The PDK used here is IHP SG13G2 with a modified .lib file: the timing, capacitance and power values were changed, while the .lef, .gds and wire RC files are unchanged. All results below are for the modified .lib, and differ from what the original PDK gives.

$ cat config.mk
export PLATFORM = ihp-sg13g2
export DESIGN_NAME = madam_mem_arbiter
export DESIGN_NICKNAME = d
export VERILOG_FILES = /design/src/rtl/madam_mem_arbiter.sv
export SDC_FILE = /design/constraint.sdc
export NUM_CORES = 1
export LEC_CHECK = 0
export BUFFER_PORTS_ARGS = -buffer_cell sg13g2_buf_2
export CAP_MARGIN = 5
export CORE_MARGIN = 22
export CORE_UTILIZATION = 31
export CTS_CLUSTER_DIAMETER = 50
export DETAILED_ROUTE_END_ITERATION = 6
export LIB_FILES = /design/modified/sg13g2_stdcell_typ_1p20V_25C.lib
export PLACE_DENSITY = 0.81
export SLEW_MARGIN = 40
export SYNTH_ARGS = -nofsm -noshare
export SYNTH_HDL_FRONTEND = slang
export SYNTH_SLANG_ARGS = --single-unit
export TNS_END_PERCENT = 50
$ cat constraint.sdc
create_clock -name aclk -period 0.8 [get_ports aclk]
set_input_delay 0.12 -clock aclk [delete_from_list [all_inputs] [get_ports aclk]]
set_output_delay 0.12 -clock aclk [all_outputs]
set_load 0.02 [all_outputs]
$ cat src/rtl/madam_mem_arbiter.sv
// Round-robin arbiter sharing the single MADAM memory port among NUM_REQ requesters.
// One memory transaction is outstanding at a time; each requester sees its own gnt/rsp_valid.
module madam_mem_arbiter #(
  parameter int unsigned NUM_REQ    = 3,
  parameter int unsigned DATA_WIDTH = 32,
  parameter int unsigned ADDR_WIDTH = 32,
  parameter int unsigned BE_WIDTH   = DATA_WIDTH / 8
) (
  input  logic                           aclk,
  input  logic                           areset,
  input  logic [NUM_REQ-1:0]             req_i,
  input  logic [NUM_REQ-1:0]             we_i,
  input  logic [NUM_REQ*ADDR_WIDTH-1:0]  addr_i,
  input  logic [NUM_REQ*DATA_WIDTH-1:0]  wdata_i,
  input  logic [NUM_REQ*BE_WIDTH-1:0]    be_i,
  output logic [NUM_REQ-1:0]             gnt_o,
  output logic [NUM_REQ-1:0]             rsp_valid_o,
  output logic [DATA_WIDTH-1:0]          rdata_o,
  output logic                           mem_req,
  output logic                           mem_we,
  output logic [ADDR_WIDTH-1:0]          mem_addr,
  output logic [DATA_WIDTH-1:0]          mem_wdata,
  output logic [BE_WIDTH-1:0]            mem_be,
  input  logic                           mem_gnt,
  input  logic                           mem_rsp_valid,
  input  logic [DATA_WIDTH-1:0]          mem_rdata,
  output logic [$clog2(NUM_REQ)-1:0]     owner_o,
  output logic                           busy_o
);

  localparam int unsigned OW = $clog2(NUM_REQ);

  localparam logic [1:0] StIdle    = 2'd0;
  localparam logic [1:0] StIssue   = 2'd1;
  localparam logic [1:0] StWaitRsp = 2'd2;

  logic [1:0]    state_q, state_d;
  logic [OW-1:0] owner_q, owner_d;
  logic [OW-1:0] last_q, last_d;
  logic [OW-1:0] pick;
  logic          found;
  int unsigned   idx;
  logic          issue;

  // First requester above the last winner, wrapping around.
  always_comb begin
    pick  = owner_q;
    found = 1'b0;
    idx   = 0;
    for (int unsigned i = 1; i <= NUM_REQ; i++) begin
      idx = (32'(last_q) + i) % NUM_REQ;
      if (!found && req_i[idx]) begin
        found = 1'b1;
        pick  = OW'(idx);
      end
    end
  end

  always_comb begin
    state_d = state_q;
    owner_d = owner_q;
    last_d  = last_q;
    case (state_q)
      StIdle: begin
        if (found) begin
          owner_d = pick;
          state_d = StIssue;
        end
      end
      StIssue: begin
        if (mem_gnt) begin
          if (mem_rsp_valid) begin
            state_d = StIdle;
            last_d  = owner_q;
          end else begin
            state_d = StWaitRsp;
          end
        end
      end
      StWaitRsp: begin
        if (mem_rsp_valid) begin
          state_d = StIdle;
          last_d  = owner_q;
        end
      end
      default: state_d = StIdle;
    endcase
  end

  always_ff @(posedge aclk) begin
    if (areset) begin
      state_q <= StIdle;
      owner_q <= '0;
      last_q  <= OW'(NUM_REQ - 1);
    end else begin
      state_q <= state_d;
      owner_q <= owner_d;
      last_q  <= last_d;
    end
  end

  assign issue  = (state_q == StIssue);
  assign busy_o = (state_q == StIssue) || (state_q == StWaitRsp);
  assign owner_o = owner_q;
  assign rdata_o = mem_rdata;

  // Payload is forced to zero outside ISSUE so the memory side sees a quiet bus.
  assign mem_req   = issue;
  assign mem_we    = issue ? we_i[owner_q] : 1'b0;
  assign mem_addr  = issue ? addr_i[owner_q*ADDR_WIDTH +: ADDR_WIDTH] : '0;
  assign mem_wdata = issue ? wdata_i[owner_q*DATA_WIDTH +: DATA_WIDTH] : '0;
  assign mem_be    = issue ? be_i[owner_q*BE_WIDTH +: BE_WIDTH] : '0;

  always_comb begin
    gnt_o       = '0;
    rsp_valid_o = '0;
    if (issue) begin
      gnt_o[owner_q] = mem_gnt;
    end
    if (busy_o) begin
      rsp_valid_o[owner_q] = mem_rsp_valid;
    end
  end

endmodule

$ cat ihp-sg13g2_excerpts/config.mk
# From ihp-sg13g2/config.mk (excerpt)
# A value set with ?= is a default, which the design's own settings replace.
export DONT_USE_CELLS += \
sg13g2_lgcp_1 \
sg13g2_sighold \
sg13g2_slgcp_1 \
sg13g2_dfrbp_2
export IO_PLACER_V ?= Metal2
export IO_PLACER_H ?= Metal3
export MIN_ROUTING_LAYER    ?= Metal2
export MAX_ROUTING_LAYER    ?= Metal5
$ cat ihp-sg13g2_excerpts/tech.lef
# From ihp-sg13g2/lef/sg13g2_tech.lef (excerpt)
LAYER Metal2
  TYPE ROUTING ;
  DIRECTION VERTICAL ;
  PITCH 0.48 ;
  WIDTH 0.20 ;
END Metal2
LAYER Metal3
  TYPE ROUTING ;
  DIRECTION HORIZONTAL ;
  PITCH 0.42 ;
  WIDTH 0.20 ;
END Metal3
LAYER Metal4
  TYPE ROUTING ;
  DIRECTION VERTICAL ;
  PITCH 0.48 ;
  WIDTH 0.20 ;
END Metal4
LAYER Metal5
  TYPE ROUTING ;
  DIRECTION HORIZONTAL ;
  PITCH 0.42 ;
  WIDTH 0.20 ;
END Metal5
# From ihp-sg13g2/lef/sg13g2_stdcell.lef (excerpt)
SITE CoreSite
  CLASS CORE ;
  SIZE 0.48 BY 3.78 ;
END CoreSite
$ cat ihp-sg13g2_excerpts/setRC.tcl
# From ihp-sg13g2/setRC.tcl (excerpt)
# Resistance in kohm and capacitance in pF, per um of wire. Final timing uses extracted values instead.
set_layer_rc -layer Metal2 -resistance 2.53519E-03 -capacitance 1.69121E-04
set_layer_rc -layer Metal3 -resistance 1.54329E-03 -capacitance 1.82832E-04
set_layer_rc -layer Metal4 -resistance 6.31424E-04 -capacitance 1.66454E-04
set_layer_rc -layer Metal5 -resistance 6.84051E-04 -capacitance 8.57431E-05
set_wire_rc -signal -resistance 2.07259E-03 -capacitance 1.73072E-04
set_wire_rc -clock -resistance 2.48603E-03 -capacitance 1.44812E-04
$ cat ihp-sg13g2_excerpts/modified/cells.lib
/* Modified .lib (not the original IHP SG13G2 values) */
/* Excerpt of the modified library that the flow read. Cells: for some kinds of gate, the type with
   the most total area after synthesis of run 1. It also covers part of the worst setup path after
   synthesis of run 1. Some of that path's arcs have their delay table, with only the index points
   near the path's slews and loads. Where several tables fit an arc's edges, the slowest sets its
   delay; tables that set no delay on this path are left out. The other tables are samples, cut to
   their first index points. Everything else is left out. */
/* /design/modified/sg13g2_stdcell_typ_1p20V_25C.lib (modified) */
library (sg13g2_stdcell_typ_1p20V_25C) {
  delay_model : table_lookup;
  capacitive_load_unit (1,pf);
  leakage_power_unit : "1pW";
  time_unit : "1ns";
  voltage_unit : "1V";
  nom_voltage : 1.2;
  power_lut_template (POWER_7x7ds1) {
    variable_1 : input_transition_time;
    variable_2 : total_output_net_capacitance;
  }
  lu_table_template (TIMING_DELAY_7x7ds1) {
    variable_1 : input_net_transition;
    variable_2 : total_output_net_capacitance;
  }
  cell (sg13g2_a22oi_1) {
    area : 10.8486;
    cell_leakage_power : 137.476;
    pin (Y) {
      direction : "output";
      function : "!((A1*A2)+(B1*B2))";
      timing () {
        related_pin : "B1";
        timing_sense : negative_unate;
        timing_type : combinational;
        when : "(A1 * !A2)";
        cell_rise (TIMING_DELAY_7x7ds1) {
          index_1 ("0.0186, 0.0966");
          index_2 ("0.001, 0.0234");
          values ( \
            "0.0364878, 0.121142", \
            "0.0560599, 0.144145" \
          );
        }
      }
      internal_power () {
        related_pin : "B2";
        rise_power (POWER_7x7ds1) {
          index_1 ("0.0186, 0.0966");
          index_2 ("0.001, 0.0234");
          values ( \
            "0.00256344, 0.0028055", \
            "0.00230112, 0.00258151" \
          );
        }
      }
    }
    pin (A1) {
      direction : "input";
      capacitance : 0.00310361;
      rise_capacitance : 0.00308057;
      fall_capacitance : 0.00312665;
    }
    pin (A2) {
      direction : "input";
      capacitance : 0.00309569;
      rise_capacitance : 0.00314706;
      fall_capacitance : 0.00304433;
    }
    pin (B1) {
      direction : "input";
      capacitance : 0.00303787;
      rise_capacitance : 0.00317505;
      fall_capacitance : 0.0029007;
    }
    pin (B2) {
      direction : "input";
      capacitance : 0.00301539;
      rise_capacitance : 0.00307879;
      fall_capacitance : 0.002952;
    }
  }
  cell (sg13g2_and2_1) {
    area : 9.072;
    cell_leakage_power : 122.473;
    pin (X) {
      direction : "output";
      function : "(A*B)";
      timing () {
        related_pin : "A";
        timing_sense : positive_unate;
        timing_type : combinational;
        cell_rise (TIMING_DELAY_7x7ds1) {
          index_1 ("0.0186, 0.0966, 0.174");
          index_2 ("0.001, 0.0234, 0.039");
          values ( \
            "0.0384525, 0.0783476, 0.103695", \
            "0.0571226, 0.0975821, 0.122886", \
            "0.0693744, 0.110313, 0.135748" \
          );
        }
      }
    }
    pin (A) {
      direction : "input";
      capacitance : 0.00170352;
      rise_capacitance : 0.00170473;
      fall_capacitance : 0.0017023;
    }
    pin (B) {
      direction : "input";
      capacitance : 0.0016992;
      rise_capacitance : 0.00173496;
      fall_capacitance : 0.00166344;
    }
  }
  cell (sg13g2_buf_1) {
    area : 7.2576;
    cell_leakage_power : 175.404;
    pin (X) {
      direction : "output";
      function : "A";
    }
    pin (A) {
      direction : "input";
      capacitance : 0.00219549;
      rise_capacitance : 0.00222395;
      fall_capacitance : 0.00216703;
    }
  }
  cell (sg13g2_buf_8) {
    area : 23.5872;
    pin (X) {
      direction : "output";
      function : "A";
      timing () {
        related_pin : "A";
        timing_sense : positive_unate;
        timing_type : combinational;
        cell_rise (TIMING_DELAY_7x7ds1) {
          index_1 ("0.0186, 0.0966, 0.174, 0.3294");
          index_2 ("0.001, 0.1872");
          values ( \
            "0.0480485, 0.110691", \
            "0.0805635, 0.144218", \
            "0.101717, 0.16706", \
            "0.132306, 0.201487" \
          );
        }
      }
    }
    pin (A) {
      direction : "input";
      capacitance : 0.00830881;
      rise_capacitance : 0.00844758;
      fall_capacitance : 0.00817004;
    }
  }
  cell (sg13g2_dfrbpq_1) {
    area : 48.9888;
    cell_leakage_power : 495.201;
    pin (Q) {
      direction : "output";
      function : "IQ";
      timing () {
        related_pin : "CLK";
        timing_sense : non_unate;
        timing_type : rising_edge;
        cell_rise (TIMING_DELAY_7x7ds1) {
          index_1 ("0.0186, 0.0966");
          index_2 ("0.0234, 0.039");
          values ( \
            "0.183891, 0.219844", \
            "0.215553, 0.251601" \
          );
        }
      }
    }
    pin (CLK) {
      direction : "input";
      capacitance : 0.0026035;
      rise_capacitance : 0.00279119;
      fall_capacitance : 0.00238453;
    }
    pin (D) {
      direction : "input";
      capacitance : 0.00133444;
      rise_capacitance : 0.00132496;
      fall_capacitance : 0.00134394;
    }
    pin (RESET_B) {
      direction : "input";
      capacitance : 0.00478146;
      rise_capacitance : 0.00479079;
      fall_capacitance : 0.00477368;
    }
    ff (IQ,IQN) {
      clear : "RESET_B'";
      clocked_on : "CLK";
      next_state : "D";
    }
  }
  cell (sg13g2_inv_1) {
    area : 5.4432;
    cell_leakage_power : 68.6735;
    pin (Y) {
      direction : "output";
      function : "!(A)";
      timing () {
        related_pin : "A";
        timing_sense : negative_unate;
        timing_type : combinational;
        cell_rise (TIMING_DELAY_7x7ds1) {
          index_1 ("0.0186, 0.0966");
          index_2 ("0.001, 0.0234");
          values ( \
            "0.0137783, 0.0568809", \
            "0.0266884, 0.0853439" \
          );
        }
      }
    }
    pin (A) {
      direction : "input";
      capacitance : 0.00203589;
      rise_capacitance : 0.00207263;
      fall_capacitance : 0.00199915;
    }
  }
  cell (sg13g2_mux2_1) {
    area : 18.144;
    cell_leakage_power : 364.582;
    pin (X) {
      direction : "output";
      function : "(!S*A0)+(S*A1)";
      timing () {
        related_pin : "S";
        timing_sense : negative_unate;
        timing_type : combinational;
        when : "(A0 * !A1)";
        cell_fall (TIMING_DELAY_7x7ds1) {
          index_1 ("0.0186, 0.0966");
          index_2 ("0.001, 0.0234");
          values ( \
            "0.124746, 0.184216", \
            "0.154793, 0.214197" \
          );
        }
      }
      internal_power () {
        related_pin : "S";
        rise_power (POWER_7x7ds1) {
          index_1 ("0.0186, 0.0966");
          index_2 ("0.001, 0.0234");
          values ( \
            "0.00880447, 0.00917365", \
            "0.00871587, 0.00906633" \
          );
        }
      }
    }
    pin (A0) {
      direction : "input";
      capacitance : 0.00275274;
      rise_capacitance : 0.00279478;
      fall_capacitance : 0.0027107;
    }
    pin (A1) {
      direction : "input";
      capacitance : 0.00285576;
      rise_capacitance : 0.00289763;
      fall_capacitance : 0.0028139;
    }
    pin (S) {
      direction : "input";
      capacitance : 0.00499981;
      rise_capacitance : 0.00504562;
      fall_capacitance : 0.00495399;
    }
  }
  cell (sg13g2_nand2_1) {
    area : 7.2576;
    cell_leakage_power : 121.868;
    pin (Y) {
      direction : "output";
      function : "!(A*B)";
      timing () {
        related_pin : "A";
        timing_sense : negative_unate;
        timing_type : combinational;
        cell_rise (TIMING_DELAY_7x7ds1) {
          index_1 ("0.0186, 0.0966");
          index_2 ("0.001, 0.0234");
          values ( \
            "0.0240811, 0.0920719", \
            "0.0463279, 0.137284" \
          );
        }
      }
    }
    pin (A) {
      direction : "input";
      capacitance : 0.00236646;
      rise_capacitance : 0.00240066;
      fall_capacitance : 0.00233226;
    }
    pin (B) {
      direction : "input";
      capacitance : 0.00244206;
      rise_capacitance : 0.00253874;
      fall_capacitance : 0.00234536;
    }
  }
  cell (sg13g2_nor2_1) {
    area : 7.2576;
    cell_leakage_power : 133.507;
    pin (Y) {
      direction : "output";
      function : "!(A+B)";
      timing () {
        related_pin : "B";
        timing_sense : negative_unate;
        timing_type : combinational;
        cell_fall (TIMING_DELAY_7x7ds1) {
          index_1 ("0.0186, 0.0966, 0.174");
          index_2 ("0.001, 0.0234");
          values ( \
            "0.0140408, 0.047194", \
            "0.0276458, 0.0766598", \
            "0.0349079, 0.0986605" \
          );
        }
      }
      internal_power () {
        related_pin : "B";
        rise_power (POWER_7x7ds1) {
          index_1 ("0.0186, 0.0966, 0.174");
          index_2 ("0.001, 0.0234, 0.039");
          values ( \
            "0.00210409, 0.00249764, 0.0025", \
            "0.00202551, 0.00225905, 0.0022925", \
            "0.00217066, 0.00223821, 0.00225615" \
          );
        }
      }
    }
    pin (A) {
      direction : "input";
      capacitance : 0.00206766;
      rise_capacitance : 0.00204828;
      fall_capacitance : 0.00208704;
    }
    pin (B) {
      direction : "input";
      capacitance : 0.00198496;
      rise_capacitance : 0.00203508;
      fall_capacitance : 0.00193483;
    }
  }
  cell (sg13g2_o21ai_1) {
    area : 9.072;
    cell_leakage_power : 158.3;
    pin (Y) {
      direction : "output";
      function : "!((A1+A2)*B1)";
      timing () {
        related_pin : "A1";
        timing_sense : negative_unate;
        timing_type : combinational;
        cell_rise (TIMING_DELAY_7x7ds1) {
          index_1 ("0.0186, 0.0966, 0.174");
          index_2 ("0.001, 0.0234, 0.039");
          values ( \
            "0.0447838, 0.14983, 0.221759", \
            "0.0638834, 0.171541, 0.24366", \
            "0.0763023, 0.190123, 0.262505" \
          );
        }
      }
    }
    pin (A1) {
      direction : "input";
      capacitance : 0.00229265;
      rise_capacitance : 0.00235564;
      fall_capacitance : 0.00222967;
    }
    pin (A2) {
      direction : "input";
      capacitance : 0.00227161;
      rise_capacitance : 0.00239873;
      fall_capacitance : 0.00214449;
    }
    pin (B1) {
      direction : "input";
      capacitance : 0.00218255;
      rise_capacitance : 0.00224374;
      fall_capacitance : 0.00212136;
    }
  }
  cell (sg13g2_or2_2) {
    area : 10.8864;
    cell_leakage_power : 134.495;
    pin (X) {
      direction : "output";
      function : "(A+B)";
      timing () {
        related_pin : "A";
        timing_sense : positive_unate;
        timing_type : combinational;
        cell_rise (TIMING_DELAY_7x7ds1) {
          index_1 ("0.0186, 0.0966");
          index_2 ("0.001, 0.0468");
          values ( \
            "0.0479357, 0.0994946", \
            "0.0778478, 0.12996" \
          );
        }
      }
    }
    pin (A) {
      direction : "input";
      capacitance : 0.00184207;
      rise_capacitance : 0.00183328;
      fall_capacitance : 0.00185086;
    }
    pin (B) {
      direction : "input";
      capacitance : 0.00171272;
      rise_capacitance : 0.00175202;
      fall_capacitance : 0.00167341;
    }
  }
  cell (sg13g2_tiehi) {
    area : 7.2576;
    cell_leakage_power : 60.9694;
    pin (L_HI) {
      direction : "output";
      function : "1";
    }
  }
}
The following results are with the modified .lib, not the original.
-- After elaboration in Yosys (flattened, before gate mapping)
Cells that the tools add are included.
- input bits: 246
- logic and storage cells: 66
- output and inout port bits: 111
- register bits after elaboration: 6
- $add $sub $neg: 3
- bitwise gates (word level): 2
- reductions and logical operators: 12
- mux-type cells: 30
- $lt $le $gt $ge: 5
- shifts and indexed selects: 3
- eq/ne operators: 5
- divide/modulo/power cells: 3
- operators with widths (kind ; number):
    variable part select 96 x 8 -> 32 bit ; 2
    less-than comparator 32 x 3 -> 1 bit (second input constant) ; 3
    remainder unit 32 x 2 -> 32 bit (second input constant) ; 3
    two-way mux 32 bit ; 2
    two-way mux 2 bit ; 9
    variable part select 12 x 5 -> 4 bit ; 1
    two-way mux 1 bit ; 9
    binary-select mux 1 bit (select 2 bit) ; 4
    adder 2 x 2 -> 3 bit (second input constant) ; 2
    bitwise AND 3 bit ; 2
    two-way mux 3 bit ; 2
    inequality test 2 bit (second input constant) ; 3
    case mux 2 bit (3 select lines) ; 1
    AND reduction 3 bit ; 2
    two-way mux 4 bit ; 1
    case mux 2 bit (2 select lines) ; 1
    adder 2 x 1 -> 3 bit (second input constant) ; 1
    logical AND 1 bit ; 3
    less-than comparator 2 x 3 -> 1 bit (second input constant) ; 1
    nonzero test 3 bit ; 1
    demux 1 bit (select 2 bit) ; 1
    equality test 2 x 1 -> 1 bit (second input constant) ; 1
    equality test 2 bit (second input constant) ; 1
    greater-or-equal comparator 2 x 1 -> 1 bit (second input constant) ; 1
    5 further kinds ; 6

-- Logic depth before layout (Yosys ltp)
Gate-level depths: netlist of run 1.
- depth after elaboration: 13
- mapped depth: 5

-- Least setup slack after synthesis of run 1
Ideal clock, no wire load.
- path type: register to output
- from: register owner_q[1], in the netlist owner_o[1]
- to: output port mem_addr[10]
- slack: 0.067 ns
- required time: 0.680 ns
- cell stages (with the launch flop): 6
- arrival: 0.613 ns
- path through: dfrbpq_1 > buf_8 > buf_8 > mux2_1 > a22oi_1 > nor2_1
- word-level cells in the longest chain between the ends: 2
- RTL lines (element ; RTL line ; text):
    from (decl) ; 38 ; logic [OW-1:0] owner_q, owner_d;
    from (signal assigned) ; 97 ; owner_q <= owner_d;
    variable part select 96 x 8 -> 32 bit ; 110 ; assign mem_addr = issue ? addr_i[owner_q*ADDR_WIDTH +: ADDR_WIDTH] : '0;
    two-way mux 32 bit ; 110 ;
    to (decl) ; 21 ; output logic [ADDR_WIDTH-1:0] mem_addr,
No other way between the ends.

-- Worst setup path after layout of run 1
- from: register owner_q[1], in the netlist owner_o[1]
- to: output port mem_wdata[3]
- word-level cells in the longest chain between the ends: 2
- RTL lines (element ; RTL line ; text):
    variable part select 96 x 8 -> 32 bit ; 111 ; assign mem_wdata = issue ? wdata_i[owner_q*DATA_WIDTH +: DATA_WIDTH] : '0;
    two-way mux 32 bit ; 111 ;
    to (decl) ; 22 ; output logic [DATA_WIDTH-1:0] mem_wdata,
No other way between the ends.

-- The excerpt's cells in the synthesized netlist of run 1
- instances and area (cell ; number ; area (um^2)):
    mux2_1 ; 71 ; 1288.2
    a22oi_1 ; 69 ; 748.6
    nor2_1 ; 75 ; 544.3
    buf_1 ; 46 ; 333.8
    dfrbpq_1 ; 6 ; 293.9
    buf_8 ; 7 ; 165.1
    inv_1 ; 8 ; 43.5
    nand2_1 ; 5 ; 36.3
    o21ai_1 ; 3 ; 27.2
    and2_1 ; 2 ; 18.1
    or2_2 ; 1 ; 10.9
    tiehi ; 1 ; 7.3
    other types (13) ; 33 ; 335.7
    all cells ; 327 ; 3853.0

-- Cell delays on the worst setup path before layout of run 1
Ideal clock, no wire load.
- path type: register to output
- launch clock arrival: 0.0000 ns
- arcs (cell ; arc ; edge in and out ; input transition (ns) ; load capacitance (pF) ; arc delay (ns)):
    dfrbpq_1 ; CLK -> Q ; rise -> rise ; 0.0000 ; 0.0331 ; 0.1986
    buf_8 ; A -> X ; rise -> rise ; 0.1177 ; 0.0709 ; 0.1104
    buf_8 ; A -> X ; rise -> rise ; 0.0444 ; 0.0505 ; 0.0755
    mux2_1 ; S -> X ; rise -> fall ; 0.0338 ; 0.0029 ; 0.1356
    a22oi_1 ; B1 -> Y ; fall -> rise ; 0.0310 ; 0.0020 ; 0.0436
    nor2_1 ; B -> Y ; rise -> fall ; 0.0386 ; 0.0200 ; 0.0491
- arrival: 0.6128 ns
- required time: 0.6800 ns
- slack: 0.0672 ns

The following results are with the modified .lib, not the original.
==> impl_metrics.py, run 1 <==
metrics = {
    "sta": {
        "slew_violations": 0,
        "hold_slack_ns": 0.108,
        "fmax_mhz": 1080,
        "rsz0062_at_grt": "yes",
        "skew_ns": 0.00146,
        "period_share_pct": 116,
        "slew_headroom_pct": 95.7,
        "setup_viol": 75,
        "drv_fanout": 0,
        "fin_ws_ns": -0.125,
        "hold_viol_final": 0,
        "worst_pin_slew_ns": 0.108,
        "post-route-min-period_ns": 0.925,
    },
    "clocking": {
        "ctsHoldBuffers": 0,
        "cts_tree": "done",
        "clk_pin_slew_ns": 0.02,
        "insertion_delay_ns": 0.13,
        "cts-root-buf": "buf_4",
        "clockBufferDepth": 2,
        "cts_max_level": 1,
        "cts_made_buffers": 3,
        "cts.sinks": 6,
    },
    "finish": {
        "drive_gt1_share_pct": 61.5,
        "nets": 882,
        "final_area_sq_um": 7990,
        "areaGrowthSynthToFinish_pct": 107,
        "diodes": 0,
        "fin_util_pct": 65.4,
        "fillCellCount": 609,
        "final_cells": 634,
    },
    "drt": {
        "drtIter0Drc": 217,
        "routed_wl_mm": 21.8,
        "viasPerCell": 5.85,
        "drtAntennaViolNets": 0,
        "avgRoutedWirePerCell_microns": 34.4,
        "drc": 0,
        "drt-pass1-iter-count": 5,
        "num_vias": 3708,
    },
    "floorplanning": {
        "taps": 0,
        "start_util_pct": 31.6,
        "fp.dieW_microns": 156,
        "core_region_area_sq_um": 12200,
        "pin_count": 357,
        "die_area_sq_um": 24200,
        "die_y_microns": 156,
        "num_rows": 29,
    },
    "pwr": {
        "peakVddDrop_mv": 10.3,
        "sequentialPowerShare_pct": 12.8,
        "p_int_mw": 1.57,
        "share_comb_of_total_power_pct": 81.0,
        "p_per_area_nw_per_um2": 330,
        "p_sw_mw": 1.07,
        "power_frac_clock_pct": 6.2,
        "switching_share_pct": 40.4,
        "p_leak_nw": 457,
    },
    "synthesis": {
        "ys_ff_latch": 6,
        "syn_area_sq_um": 3860,
        "synth_flop_cell": "dfrbpq_1",
        "yosysTopAreaCellShare_pct": 33.4,
        "ys_types": 25,
        "yosys.area.top_type": "mux2_1",
        "yosysMostFrequentCell": "nor2_1",
        "synth_area_leaders": "mux2_1 (33%), a22oi_1 (19%), nor2_1 (14%), buf_1 (8.7%), dfrbpq_1 (7.6%)",
        "yosysSeqAreaShare_pct": 7.63,
        "ys_top_cells_by_count": "nor2_1 (75), mux2_1 (71), a22oi_1 (69)",
        "synthCells": 327,
        "syn_avg_cell_area_sq_um": 11.8,
        "ys_warn_count": 1,
    },
    "hold_path": {
        "hp-class": "input pin to flop",
    },
    "critical_path": {
        "crit_slowest_cell": "dfrbpq_2",
        "end_kind": "primary output",
        "cp.arrival_ns": 0.80,
        "crit_path_cell_trace": "buf_8 -> buf_16 -> mux2_1 -> a22oi_1 -> nor2_2 -> buf_8",
        "cpMostUsedCell": "buf_8",
        "worst-path-max-fanout": 8,
        "worst-setup-path-type": "flop to primary output",
        "critPathRequiredTime_ns": 0.68,
        "slowest_delay_ns": 0.17,
        "startpoint_type": "flop",
    },
    "placed_design": {
        "place_area_sq_um": 6760,
        "placed_cells": 621,
        "gp_congestion": 0.669,
        "pre_cts_ws_ns": -0.0656,
        "port-buffer-count": 292,
        "dpl.hpwl_mm": 17.6,
    },
    "status": {
        "status": "finished, violations left",
        "failed_checks": "setup timing",
    },
    "run": {
        "cap_violations": 0,
    },
    "global_route": {
        "globalRouteOverflowTotal": 0,
        "first_global_vias": 3536,
        "grt_pass1_wl_mm": 29.4,
        "grt_max_degree": 9,
        "grt.total_usage_pct": 11.2,
        "antenna_found_initial": 0,
    },
}
## final timing paths
| path | endpoint | depth (start not counted) | from | slack (ns) |
|---|---|---|---|---|
| setup / recovery | mem_wdata[3] | 6 | owner_o[1] | -0.12 |
| hold reg to reg | state_q[0] | 2 | state_q[1] | 0.26 |
| setup reg to reg | last_q[0] | 5 | state_q[0] | 0.05 |
| hold / removal | state_q[0] | 2 | areset | 0.11 |
## worst max-delay path: cells and delay by family (launching register included)
family                 cells  cell delay, ns
AOI/OAI and AO/OA          1            0.08
DFF                        1            0.17
muxes                      1            0.16
and+or+nand+nor            1            0.04
buffers and inverters      3            0.22
## what timing repair did
action / 4_1_cts / 5_1_grt
pin swaps: 32 / 10
setup buffers: 9 / 2
endpoints found under the setup margin: 77 / 76
gates resized for setup: 107 / 19
## cells in the final DEF (no fill, tap or decap), drive strengths merged
cell type  instances
a21oi              2
a221oi             2
nor2b              5
mux2              71
o21ai              3
and2               2
or2                2
nor4               1
nand3b             2
nand4              1
dfrbpq             6
nor3               5
buf              365
nor2              75
tiehi              6
nand2              5
a21o               1
a22oi             69
nand2b             3
inv                8
## sequential cells by signal, summed over array words and instances, names as in the netlist
| signal | count |
|---|---|
| last_q | 2 |
| owner_o | 2 |
| state_q | 2 |
## routing by layer
layer   GRT usage, %  vias to the layer above  wire length (microns)
Metal5             0                        -                      0
Metal4         0.384                        0                   1410
Metal3          15.5                      240                   8860
Metal2          31.1                     1706                  11600
Metal1             -                     1762                      -
## area by class of cell
cell class | instances | area, sq um | area share, %
Multi-Input combinational cell | 249 | 3030 | 38.0
Timing Repair Buffer | 362 | 4510 | 56.5
Inverter | 8 | 58.1 | 0.727
Tie cell | 6 | 43.5 | 0.545
Sequential cell | 6 | 298 | 3.72
Clock buffer | 3 | 43.5 | 0.545
## cells by family (layout without fill, tap and decap cells)
logic type,after synthesis,after routing,share of synthesized area (%)
simple gates,101,101,20.5
compound gates,77,77,21.8
mux,71,71,33.4
buf+inv,71,373,16.4
flops,6,6,7.63
other cells,1,6,0.188
## stage by stage
step / power (mW) / setup TNS [ns]
2_1_floorplan: 1.34 / 0
3_3_place_gp: 1.97 / -0.202
3_5_place_dp: 2.02 / -1.13
4_1_cts: 2.54 / -6.24
5_1_grt: 2.79 / -9.47
6_report: 2.64 / -6.08
## power groups by stage
stage	clock network [mW]	logic, mW	registers, mW
finish	0.164	2.14	0.338
CTS	0.173	2.03	0.337
global placement	0	1.63	0.337
global route	0.183	2.27	0.340
detailed placement	0	1.68	0.337
floorplan	0	1.00	0.341
(Power assumes the default switching activity.)
==> run 2: changes to the inputs <==
--- a/config.mk
+++ b/config.mk
@@ -5,7 +5,7 @@
 export SDC_FILE = /design/constraint.sdc
 export NUM_CORES = 1
 export LEC_CHECK = 0
-export BUFFER_PORTS_ARGS = -buffer_cell sg13g2_buf_2
+export BUFFER_PORTS_ARGS = -buffer_cell sg13g2_buf_4
 export CAP_MARGIN = 5
 export CORE_MARGIN = 22
 export CORE_UTILIZATION = 31
The following results are with the modified .lib, not the original.
==> run 2 against run 1 <==
Compared with the run above:
- the flow still finishes with violations (setup timing)
- sequential power is 2% higher
- die area unchanged
- combinational power rose by 3%
- clock-buffer cell count unchanged
- wire length down 2.9%
- non-clock buffer count fell by 8
- clock power about the same
- first-iteration DRC count is 6.9% lower
- critical path type unchanged
- largest power group unchanged
==> impl_metrics.py, run 2 (synthesis results as in run 1) <==
metrics = {
    "clocking": {
        "clockBufferDepth": 2,
        "cts.sinks": 6,
        "ctsHoldBuffers": 0,
        "cts-root-buf": "buf_4",
        "clk_pin_slew_ns": 0.03,
        "cts_tree": "done",
        "cts_made_buffers": 3,
        "insertion_delay_ns": 0.13,
        "cts_max_level": 1,
    },
    "drt": {
        "drc": 0,
        "metal4_length_microns": 386,
        "num_vias": 3433,
        "viasPerCell": 5.48,
        "drtAntennaViolNets": 0,
        "avgRoutedWirePerCell_microns": 33.8,
        "route.metal3.wl_mm": 9.35,
        "drt-pass1-iter-count": 4,
        "drtIter0Drc": 202,
        "routedLengthmetal2_mm": 11.4,
        "routed_wl_mm": 21.2,
    },
    "sta": {
        "hold_viol_final": 0,
        "skew_ns": 0.0000237,
        "rsz0062_at_grt": "yes",
        "post-route-min-period_ns": 0.902,
        "period_share_pct": 113,
        "worst_pin_slew_ns": 0.102,
        "tns_ns": -6.19,
        "slew_headroom_pct": 95.9,
        "fmax_mhz": 1110,
        "slew_violations": 0,
        "drv_fanout": 0,
        "fin_ws_ns": -0.102,
        "setup_viol": 76,
    },
    "global_route": {
        "grt_util_metal2_pct": 27.7,
        "grt.busiest_layer": "Metal2",
        "grt_pass1_wl_mm": 28.8,
        "grt_max_degree": 9,
        "first_global_vias": 3557,
        "globalRouteOverflowTotal": 0,
        "grt.metal3_usage_pct": 17.2,
        "antenna_found_initial": 0,
        "grt.total_usage_pct": 10.9,
        "metal4_usage_pct": 0.211,
    },
    "pwr": {
        "p_per_area_nw_per_um2": 299,
        "p_leak_nw": 427,
        "peakVddDrop_mv": 4.66,
    },
    "finish": {
        "layout_commonest_cell": "buf_4",
        "seqCellArea_sq_um": 301,
        "fillCellCount": 554,
        "diodes": 0,
        "areaGrowthSynthToFinish_pct": 136,
        "final_cell_mix": "buf_4 (286), mux2_1 (71), a22oi_1 (69)",
        "multi_input_area_sq_um": 3020,
        "nets": 874,
        "drive_gt1_share_pct": 61.0,
    },
    "floorplanning": {
        "taps": 0,
        "pin_count": 357,
        "die_y_microns": 156,
        "die_area_sq_um": 24200,
        "core_region_area_sq_um": 12200,
        "start_util_pct": 31.6,
        "num_rows": 29,
        "fp.dieW_microns": 156,
    },
    "placed_design": {
        "pre_cts_ws_ns": -0.00906,
        "gp_congestion": 0.639,
        "port-buffer-count": 292,
        "dpl.hpwl_mm": 18.5,
    },
    "critical_path": {
        "slowest_delay_ns": 0.19,
        "worst-setup-path-type": "flop to primary output",
        "crit_family": "buffers and inverters",
        "critPathRequiredTime_ns": 0.68,
        "worst-path-max-fanout": 6,
        "crit_buf_inv": 3,
        "cp.arrival_ns": 0.78,
        "reg2regPathDepth": 6,
        "cp_num_cells": 6,
        "crit_slowest_cell": "dfrbpq_2",
        "crit_path_cell_trace": "buf_8 -> buf_2 -> mux2_1 -> a22oi_1 -> nor2_1 -> buf_4",
        "end_kind": "primary output",
        "startpoint_type": "flop",
    },
    "status": {
        "failed_checks": "setup timing",
        "status": "finished, violations left",
    },
    "run": {
        "cap_violations": 0,
    },
    "hold_path": {
        "hold_depth": 2,
        "hp-class": "input pin to flop",
    },
}
==> run 2: cell types whose count changed in the layout (fill, tap and decap cells not counted), sizes merged <==
cell | before | now
buf | 365 | 357
==> run 2: layer usage <==
layer | part of all wire, % | vias up
Metal5 | 0.090 | -
Metal4 | 1.8 | 4
Metal3 | 44 | 93
Metal2 | 54 | 1592
Metal1 | - | 1744
==> run 2: final cells by class <==
class / instances / area share, %
Timing Repair Buffer: 354 / 62.1
Multi-Input combinational cell: 249 / 33.1
Sequential cell: 6 / 3.31
Inverter: 8 / 0.519
Clock buffer: 3 / 0.479
Tie cell: 6 / 0.479
==> run 2: stage by stage <==
step                      instance area (sq um)  hold slack (ns)  power, mW  cells  utilization, %
after floorplan                            3890            0.161       1.34    332               -
after global placement                     8290            0.223       2.24    618            67.9
after detailed placement                   8290            0.229       2.28    618            67.9
after CTS                                  8480            0.100       2.51    623            69.5
after global routing                       9100           0.0973       2.88    626            74.5
final                                      9100            0.102       2.72    626            74.5
==> run 2: report_power, final <==
part	total, mW	switching, mW	internal, mW
Combinational	2.21	0.936	1.27
Sequential	0.344	0.0159	0.328
Clock	0.167	0.0690	0.0983
==> run 2: worst paths after layout <==
check / slack, ns / start / endpoint
min reg2reg: 0.25 / state_q[0] / state_q[0]
min: 0.10 / areset / state_q[0]
max reg2reg: 0.04 / state_q[1] / last_q[1]
max: -0.10 / owner_o[1] / mem_addr[22]
==> run 2: what timing repair did <==
item                                    in CTS  in global routing
endpoints found under the hold margin        0                  0
endpoints found under the setup margin      76                 77
pin swaps                                    0                 49
gates resized for setup                     29                 78
setup buffers                                2                  3
